==> src/rtl/cbus_sram_responder_pkg.sv <==
// rtl/cbus_sram_responder_pkg.sv - cache-bus types, responder states and burst address helper
package cbus_sram_responder_pkg;

  typedef logic [31:0] addr_t;
  typedef logic [7:0]  u8;

  // Bytes per beat is 1 << size; only affects address stepping.
  typedef enum logic [2:0] {
    MSIZE1, MSIZE2, MSIZE4, MSIZE8, MSIZE16, MSIZE32, MSIZE64, MSIZE128
  } msize_t;

  // Beat count minus one: MLEN1 is a single beat, MLEN256 is 256 beats.
  typedef logic [7:0] mlen_t;
  localparam mlen_t MLEN1   = 8'd0;
  localparam mlen_t MLEN2   = 8'd1;
  localparam mlen_t MLEN4   = 8'd3;
  localparam mlen_t MLEN8   = 8'd7;
  localparam mlen_t MLEN16  = 8'd15;
  localparam mlen_t MLEN256 = 8'd255;

  typedef enum logic [1:0] {
    BURST_FIXED    = 2'd0,
    BURST_INCR     = 2'd1,
    BURST_WRAP     = 2'd2,
    BURST_RESERVED = 2'd3
  } axi_burst_type_t;

  typedef enum logic [1:0] {IDLE, RD, WR, DONE} cbus_resp_state_t;

  typedef struct packed {
    logic            valid;
    logic            is_write;
    msize_t          size;
    addr_t           addr;
    mlen_t           len;
    axi_burst_type_t burst;
    logic [63:0]     data;
    logic [7:0]      strobe;
  } cbus_req_t;

  typedef struct packed {
    logic        ready;
    logic        last;
    logic [63:0] data;
  } cbus_resp_t;

  // Byte address of a given beat; RESERVED bursts step like INCR.
  function automatic addr_t cbus_beat_addr(addr_t addr, msize_t size, mlen_t len,
                                           axi_burst_type_t burst, u8 beat);
    addr_t stride;
    addr_t span;
    addr_t offs;
    addr_t result;
    stride = addr_t'(1) << size;
    span   = (addr_t'(len) + addr_t'(1)) * stride;
    offs   = addr + (addr_t'(beat) << size);
    case (burst)
      BURST_FIXED: result = addr;
      BURST_WRAP:  result = (addr & ~(span - addr_t'(1))) | (offs & (span - addr_t'(1)));
      default:     result = offs;
    endcase
    return result;
  endfunction

endpackage

==> src/rtl/cbus_sram_responder_if.sv <==
// rtl/cbus_sram_responder_if.sv - cache-bus request/response bundle
interface cbus_sram_responder_if;
  import cbus_sram_responder_pkg::*;

  cbus_req_t  creq;
  cbus_resp_t cresp;

  modport master (output creq, input cresp);
  modport slave  (input creq, output cresp);
endinterface

==> src/rtl/cbus_sram_responder_beat_addr_gen.sv <==
// rtl/cbus_sram_responder_beat_addr_gen.sv - beat counter plus current/next burst beat addresses
module cbus_beat_addr_gen
  import cbus_sram_responder_pkg::*;
(
  input  logic            clk,
  input  logic            reset,
  input  logic            clear,
  input  logic            advance,
  input  addr_t           addr,
  input  msize_t          size,
  input  mlen_t           len,
  input  axi_burst_type_t burst,
  output u8               beat,
  output logic            at_last,
  output addr_t           cur_addr,
  output addr_t           nxt_addr
);

  // Beat counter: cleared on acceptance, stops at len so it never wraps past the burst.
  always_ff @(posedge clk or posedge reset) begin
    if (reset) begin
      beat <= '0;
    end else if (clear) begin
      beat <= '0;
    end else if (advance && (beat != len)) begin
      beat <= beat + 8'd1;
    end
  end

  assign at_last  = (beat == len);
  assign cur_addr = cbus_beat_addr(addr, size, len, burst, beat);
  // Lookahead lets the read path issue beat i+1 while returning beat i.
  assign nxt_addr = cbus_beat_addr(addr, size, len, burst, beat + 8'd1);

endmodule

==> src/rtl/cbus_sram_responder.sv <==
// rtl/cbus_sram_responder.sv - cache-bus worker serving bursts from a 1-cycle synchronous SRAM
module cbus_sram_responder
  import cbus_sram_responder_pkg::*;
#(
  parameter int MEM_WORDS = 4096,
  parameter int ADDR_W    = $clog2(MEM_WORDS)
) (
  input  logic                  clk,
  input  logic                  reset,
  cbus_sram_responder_if.slave  cbus,
  output logic                  sram_en,
  output logic [7:0]            sram_we,
  output logic [ADDR_W-1:0]     sram_addr,
  output logic [63:0]           sram_wdata,
  input  logic [63:0]           sram_rdata
);

  cbus_resp_state_t state;
  cbus_resp_state_t state_next;
  addr_t            lat_addr;
  msize_t           lat_size;
  mlen_t            lat_len;
  axi_burst_type_t  lat_burst;
  logic             primed;
  logic             primed_next;
  logic             clear;
  logic             advance;
  u8                beat;
  logic             at_last;
  addr_t            cur_addr;
  addr_t            nxt_addr;
  addr_t            word_sel;
  cbus_resp_t       resp;
  logic             unused_addr_bits;

  cbus_beat_addr_gen u_addr_gen (
    .clk      (clk),
    .reset    (reset),
    .clear    (clear),
    .advance  (advance),
    .addr     (lat_addr),
    .size     (lat_size),
    .len      (lat_len),
    .burst    (lat_burst),
    .beat     (beat),
    .at_last  (at_last),
    .cur_addr (cur_addr),
    .nxt_addr (nxt_addr)
  );

  // State, read-pipeline fill flag and latched burst parameters.
  always_ff @(posedge clk or posedge reset) begin
    if (reset) begin
      state     <= IDLE;
      primed    <= 1'b0;
      lat_addr  <= '0;
      lat_size  <= MSIZE1;
      lat_len   <= '0;
      lat_burst <= BURST_FIXED;
    end else begin
      state  <= state_next;
      primed <= primed_next;
      if (state == IDLE && cbus.creq.valid) begin
        lat_addr  <= cbus.creq.addr;
        lat_size  <= cbus.creq.size;
        lat_len   <= cbus.creq.len;
        lat_burst <= cbus.creq.burst;
      end
    end
  end

  // Next state and all bus/SRAM outputs; everything idles at zero outside RD and WR.
  always_comb begin
    state_next  = state;
    primed_next = primed;
    clear       = 1'b0;
    advance     = 1'b0;
    resp        = '0;
    sram_en     = 1'b0;
    sram_we     = '0;
    sram_wdata  = '0;
    word_sel    = '0;
    case (state)
      IDLE: begin
        if (cbus.creq.valid) begin
          clear       = 1'b1;
          primed_next = 1'b0;
          state_next  = cbus.creq.is_write ? WR : RD;
        end
      end
      RD: begin
        if (!primed) begin
          sram_en     = 1'b1;
          word_sel    = cur_addr;
          primed_next = 1'b1;
        end else begin
          resp.ready = 1'b1;
          resp.data  = sram_rdata;
          advance    = 1'b1;
          if (at_last) begin
            resp.last  = 1'b1;
            state_next = DONE;
          end else begin
            sram_en  = 1'b1;
            word_sel = nxt_addr;
          end
        end
      end
      WR: begin
        resp.ready = 1'b1;
        sram_en    = 1'b1;
        sram_we    = cbus.creq.strobe;
        sram_wdata = cbus.creq.data;
        word_sel   = cur_addr;
        advance    = 1'b1;
        if (at_last) begin
          resp.last  = 1'b1;
          state_next = DONE;
        end
      end
      DONE: begin
        if (!cbus.creq.valid) begin
          state_next = IDLE;
        end
      end
      default: state_next = IDLE;
    endcase
  end

  assign sram_addr        = word_sel[ADDR_W+2:3];
  assign unused_addr_bits = ^{word_sel[31:ADDR_W+3], word_sel[2:0], beat};
  assign cbus.cresp       = resp;

endmodule
==> src/flat_wrapper.sv <==
// flat-port wrapper written by rule: the top's interface ports become plain ports
module cbus_sram_responder_flat import cbus_sram_responder_pkg::*;
#(
  parameter int MEM_WORDS = 4096,
  parameter int ADDR_W    = $clog2(MEM_WORDS)
)
  (clk, reset, sram_en, sram_we, sram_addr, sram_wdata, sram_rdata, cbus_creq, cbus_cresp);
  cbus_sram_responder_if cbus_i ();
  input  logic clk;
  input  logic reset;
  output logic sram_en;
  output logic [7:0] sram_we;
  output logic [ADDR_W-1:0] sram_addr;
  output logic [63:0] sram_wdata;
  input  logic [63:0] sram_rdata;
  input wire logic [$bits(cbus_i.creq)-1:0] cbus_creq;
  output wire logic [$bits(cbus_i.cresp)-1:0] cbus_cresp;
  assign cbus_i.creq = cbus_creq;
  assign cbus_cresp = cbus_i.cresp;
  cbus_sram_responder #(.MEM_WORDS(MEM_WORDS), .ADDR_W(ADDR_W)) u_core (.clk(clk), .reset(reset), .cbus(cbus_i), .sram_en(sram_en), .sram_we(sram_we), .sram_addr(sram_addr), .sram_wdata(sram_wdata), .sram_rdata(sram_rdata));
endmodule
==> config.mk <==
export PLATFORM = asap7
export DESIGN_NAME = cbus_sram_responder_flat
export DESIGN_NICKNAME = d
export VERILOG_FILES = /design/src/rtl/cbus_sram_responder_pkg.sv /design/src/rtl/cbus_sram_responder_if.sv /design/src/rtl/cbus_sram_responder_beat_addr_gen.sv /design/src/rtl/cbus_sram_responder.sv /design/src/flat_wrapper.sv
export SDC_FILE = /design/constraint.sdc
export NUM_CORES = 1
export LEC_CHECK = 0
export ABC_AREA = 1
export BUFFER_PORTS_ARGS = -buffer_cell BUFx2_ASAP7_75t_R
export CAP_MARGIN = 15
export CORE_ASPECT_RATIO = 1.25
export CORE_MARGIN = 2
export CORE_UTILIZATION = 40
export CORNER = TC
export CTS_BUF_LIST = BUFx4_ASAP7_75t_R BUFx8_ASAP7_75t_R BUFx16f_ASAP7_75t_R
export CTS_CLUSTER_DIAMETER = 40
export DETAILED_ROUTE_END_ITERATION = 16
export PLACE_DENSITY_LB_ADDON = 0.12
export SYNTH_ARGS = -nofsm -noshare
export SYNTH_HDL_FRONTEND = slang
export SYNTH_SLANG_ARGS = --single-unit
==> constraint.sdc <==
# times in ps, capacitances in fF
create_clock -name clk -period 1820 [get_ports clk]
set_input_delay 364 -clock clk [delete_from_list [all_inputs] [get_ports clk]]
set_output_delay 364 -clock clk [all_outputs]
set_load 2 [all_outputs]
==> results.cfg, run 1 <==
[worst_setup_path]
rr_worst_depth = 6
cp.required_ps = 1456
r2r-end = u_core.lat_burst[0]
startpoint = u_core.lat_size[0]
crit-reg2reg-launch = u_core.state[1]
cp-end-kind = output pin
worst-setup-path-type = register to output pin
crit_fanout = 29
worst_setup_path_start_kind = register
ff2ff_setup_slack_ps = 1360
arrival_ps = 762
endpoint = sram_addr[6]

[synth]
yosys.area_share.xor_xnor_pct = 6.92
synthFlopType = DFFASRHQNx1
synth.area.top_cells = DFFASRHQNx1 (12%), AND3x1 (12%), NOR2x1 (11%), AOI21x1 (7.9%), OAI21x1 (7.8%)
synthArstFlopShare_pct = 100
synthCells = 1188
synth_common_cells = AND3x1 (164), NOR2x1 (162), INVx1 (141)
synthDistinctLibCells = 43
ys_seq_area_share_pct = 12.0
synth.largest_area_cell = DFFASRHQNx1
synth_area_um2 = 123
synth_most_common_cell = AND3x1
synth-compound-area-share_pct = 27.4
yosys.area_share.simple_pct = 42.1
yosysWarnings = 1
ys_ff_latch = 39
synth_fa_ha_area_share_pct = 1.31
synth_comb_area_leader = simple AND/OR/NAND/NOR gates
synth_top_area_share_pct = 12.0
synth.avg_cell_area_um2 = 0.104

[pwr]
power_leakage_nw = 161
power.density_mw_per_mm2 = 340
vdd_drop_max_mv = 0.276

[floorplanning]
rows = 72
chipHeight_um = 23.6
die_w_um = 19.7
start_util_pct = 40.6
core_um2 = 303
num_io_pins = 336
die_area_um2 = 466

[route]
first_pass_iters = 4
drc = 0
vias = 10900
wl_m4_um = 721
routedWlPerCell_um = 2.23
m3_length_um = 1630
wl_um = 3660
via_per_inst = 6.66
drt_first_iter_violations = 208
postRouteAntennaNets = 0
m2_length_um = 1190

[clocking]
clk_pin_slew_ps = 26
cts_resized = 0
cts_tree = built
cts_buffers = 5
post-cts-setup-buffers = 0
root_buffer = BUFx4
clk_latency_ps = 59
cts_max_path_buffers = 2
ctsHoldBuffers = 0
clock_sinks = 39
htree_num_levels = 2

[timing]
worstMarginPinSlew_ps = 225
hold_violations = 0
report.final.slew_viol_count = 0
setup_viol = 0
fin_setup_tns_ps = 0
fin_crit_ps = 1126
fin_crit_sh_pct = 61.9
finClkSkew_ps = 4.22
fmaxAchievable_mhz = 888
rsz0062_at_grt = no
relSlewSlack_pct = 29.7
finalWorstSetupSlack_ps = 694

[cells_and_area]
seq_area_um2 = 14.8
stdcell_area_um2 = 149
fillers = 1813
drive_gt1_share_pct = 35.3
multi_input_area_um2 = 95.9
finalNonFillerCells = 1637
nets = 1683
diodes = 0
synthToLayoutAreaGrowth_pct = 20.5

[min_path]
hp-class = register to register

[global_routing]
track_usage_pct = 9.17
first_global_vias = 9990
overflow = 0
grt_max_degree = 76
grt_first_pass_wirelength_um = 5460

[place]
io_buffers = 318
gp_congestion = 0.628
placed_cells = 1629
dp_slack_ps = 759
place_area_um2 = 148
post-dp-hpwl_um = 3200

[run]
drv_cap = 0

[run_status]
status = complete, no violations
## worst min path at each step
stage                                   start             endpoint  slack [ps]  cells past startpoint
after global placement     u_core.lat_addr[3]   u_core.lat_addr[3]          77                      2
after floorplan           u_core.lat_addr[10]  u_core.lat_addr[10]          75                      2
after detailed placement   u_core.lat_addr[2]   u_core.lat_addr[2]          77                      2
after global routing      u_core.lat_addr[10]  u_core.lat_addr[10]          80                      2
after CTS                  u_core.lat_addr[2]   u_core.lat_addr[2]          76                      2
final                      u_core.lat_addr[2]   u_core.lat_addr[2]          76                      2
## layout make-up
cell class              instances  area share (%)
inverters                     160            4.94
repair buffers                326            16.1
tie cells                      39            1.15
multi-input cells             921            64.6
clock inverters                 3           0.157
well taps                     144            2.83
clock buffers                   5           0.343
flip-flops and latches         39            9.95
## metal layers
| layer | vias up | GRT usage [%] | share of wire (%) |
|---|---|---|---|
| M1 | 4452 | - | - |
| M2 | 5645 | 16.8 | 32 |
| M3 | 686 | 17.3 | 45 |
| M4 | 112 | 9.12 | 20 |
| M5 | 0 | 2.01 | 3.2 |
| M6 | 0 | 0 | 0 |
| M7 | - | 0 | 0 |
## cell usage in the layout (no fill, tap or decap), drive strengths merged, types with 11 or more instances in the layout
cell,Yosys,layout
NAND2,111,111
AOI21,83,83
NOR2,174,174
INV,160,163
NOR3,11,11
XOR2,36,36
AO22,12,12
OA21,23,23
NAND3,12,12
AO21,81,81
AND2,57,57
XNOR2,17,17
TIEHI,1,39
OAI21,82,82
DFFASRHQN,39,39
AND3,164,164
BUF,67,331
## stage by stage
stage          utilization (%)  total power, W  hold slack, ps
6_report                  49.0       0.0000505            76.2
5_1_grt                   49.0       0.0000525            80.5
4_1_cts                   49.0       0.0000511            76.4
3_5_place_dp              48.7       0.0000356            76.8
3_3_place_gp              48.7       0.0000355            77.1
2_1_floorplan                -       0.0000259            74.6
## registers in the layout (all words and copies together) (netlist names)
register	flops
u_core.lat_burst	2
u_core.state	2
u_core.lat_size	3
u_core.primed	1
u_core.lat_len	8
u_core.u_addr_gen.beat	8
u_core.lat_addr	15
## cells by family (layout without fill, tap and decap cells)
logic type / Yosys count / count (layout)
compound gates: 304 / 304
xor+xnor: 53 / 53
fa+ha+maj: 9 / 9
buf+inv: 227 / 494
flops: 39 / 39
other cells: 1 / 39
simple gates: 555 / 555
## power breakdown
part	switching [W]	total, W	internal [W]	leakage (nW)
combinational	0.00000599	0.0000147	0.00000853	152
clock	0.0000100	0.0000157	0.00000567	0.853
sequential	0	0.0000202	0.0000202	7.66
total	0.0000160	0.0000505	0.0000344	161
## worst max-delay path, stage by stage, from the launching register on
cell and delay (ps):
DFFASRHQNx1 59, BUFx3 46, INVx1 85, AND3x1 73, NAND3x1 23, INVx1 15
NOR2x1 14, NAND2x1 26, NOR2x1 24, NOR2x1 25, NOR2x1 19, AOI21x1 40
INVx3 20, OAI21x1 26, NAND2x2 16, AND2x4 25, AOI21x1 16, XOR2x2 35
NAND2x1 18, AND3x1 34, OAI21x1 14, NAND2x2 18, BUFx2 23
Power figures use the tool's default switching activity.
==> run 2, diff against run 1 <==
- clock period: 1820 -> 1070 ps (I/O delays scaled with it)
==> results.cfg, run 2 (synthesis results as in run 1) <==
[run_status]
status = complete, no violations

[worst_setup_path]
crit-reg2reg-launch = u_core.state[1]
arrival_ps = 773
cp.required_ps = 856
worst-setup-path-type = register to output pin
crit_fanout = 25
cp-end-kind = output pin
worst_setup_path_start_kind = register
r2r-end = u_core.lat_addr[8]
endpoint = sram_addr[10]
ff2ff_setup_slack_ps = 612
rr_worst_depth = 6
startpoint = u_core.lat_size[1]

[route]
m3_length_um = 1630
wl_um = 3660
via_per_inst = 6.67
first_pass_iters = 4
routedWlPerCell_um = 2.23
postRouteAntennaNets = 0
m2_length_um = 1210
drc = 0
drt_first_iter_violations = 180
vias = 10900
wl_m4_um = 711

[clocking]
cts_buffers = 5
cts_max_path_buffers = 2
root_buffer = BUFx4
clk_pin_slew_ps = 26
clk_latency_ps = 60
htree_num_levels = 2
cts_tree = built
clock_sinks = 39
cts_resized = 0
post-cts-setup-buffers = 0
ctsHoldBuffers = 0

[timing]
relSlewSlack_pct = 30.8
fin_setup_tns_ps = 0
finalWorstSetupSlack_ps = 83.4
rsz0062_at_grt = no
fmaxAchievable_mhz = 1010
worstMarginPinSlew_ps = 221
finClkSkew_ps = 5.11
hold_violations = 0
fin_crit_sh_pct = 92.2
report.final.slew_viol_count = 0
setup_viol = 0
holdWs_ps = 76.6
fin_crit_ps = 987

[global_routing]
first_global_vias = 10000
grt_max_degree = 76
track_usage_pct = 9.18
overflow = 0
grt_first_pass_wirelength_um = 5470

[cells_and_area]
fillers = 1787
drive_gt1_share_pct = 35.3
seq_area_um2 = 14.8
largest-register = u_core.lat_addr
nets = 1685
diodes = 0
layout_common_cells = BUFx2 (318), AND3x1 (164), NOR2x1 (162)
multi_input_area_um2 = 95.9
largest_reg_flops = 15
synthToLayoutAreaGrowth_pct = 20.6
reg.largest.list = u_core.lat_addr x15, u_core.lat_len x8, u_core.u_addr_gen.beat x8
final_common_cell = BUFx2

[pwr]
p_seq_share_pct = 40.6
vdd_drop_max_mv = 0.451
internal_power_w = 0.0000582
power_leakage_nw = 161
swShare_pct = 31.1
power_frac_clock_pct = 30.1
p_sw_w = 0.0000263
power.density_mw_per_mm2 = 569
comb_power_share_pct = 29.3

[place]
io_buffers = 318
dp_slack_ps = 156
gp_congestion = 0.631
post-dp-hpwl_um = 3210

[min_path]
hp-class = register to register

[floorplanning]
chipHeight_um = 23.6
core_um2 = 303
rows = 72
num_io_pins = 336
die_w_um = 19.7
die_area_um2 = 466
start_util_pct = 40.6

[run]
drv_cap = 0
==> run 2: layout make-up <==
type                       instances  area share (%)
clock buffer                       5           0.343
clock inverter                     2           0.108
inverter                         160            4.93
multi-input combinational        921            64.5
sequential                        39            9.94
tap                              144            2.82
tie                               39            1.15
timing repair buffer             328            16.2
==> run 2: routing by layer <==
layer | track usage (%) | vias up | share of wire, %
M7 | 0 | - | 0
M2 | 17.2 | 5717 | 33
M5 | 1.83 | 2 | 2.9
M1 | - | 4453 | -
M3 | 17.4 | 646 | 45
M4 | 8.86 | 114 | 19
M6 | 0 | 0 | 0
==> run 2: how the worst min path moves through the flow <==
stage	endpoint	from	depth (start not counted)
after global routing	u_core.lat_addr[2]	u_core.lat_addr[2]	2
after CTS	u_core.lat_addr[2]	u_core.lat_addr[2]	2
final	u_core.lat_addr[3]	u_core.lat_addr[3]	2
after detailed placement	u_core.lat_addr[2]	u_core.lat_addr[2]	2
after floorplan	u_core.lat_addr[10]	u_core.lat_addr[10]	2
after global placement	u_core.lat_addr[3]	u_core.lat_addr[3]	2
==> run 2: power by group through the flow <==
stage	logic [W]	clock network, W	registers (W)
after floorplan	0.00000841	0	0.0000355
after global placement	0.0000248	0	0.0000355
after detailed placement	0.0000249	0	0.0000355
after CTS	0.0000250	0.0000263	0.0000343
after global routing	0.0000259	0.0000278	0.0000343
final	0.0000248	0.0000255	0.0000343
==> run 2: worst max-delay path, stage by stage, from the launching register on <==
cell and delay [ps]:
DFFASRHQNx1 58, BUFx3 44, INVx2 58, NOR2x1 38, NAND2x2 29, INVx2 33, AOI221x1 44, NAND2x1 35
OAI22x1 29, AO21x1 35, FAx1 44, FAx1 31, INVx1 27, NAND3x1 15, OAI21x1 20, AND2x4 24
OAI21x1 17, AOI21x1 23, NOR2x1 19, INVx1 15, AOI21x1 13, NAND2x1 20, NAND2x2 10, BUFx2 22
==> run 2: through the flow <==
step	total power [W]	instance area [um^2]	instances	utilization, %
final	0.0000846	149	1638	49.0
after global routing	0.0000880	149	1638	49.0
after CTS	0.0000856	149	1638	49.0
after detailed placement	0.0000604	148	1631	48.8
after global placement	0.0000603	148	1631	48.8
after floorplan	0.0000439	125	1226	-
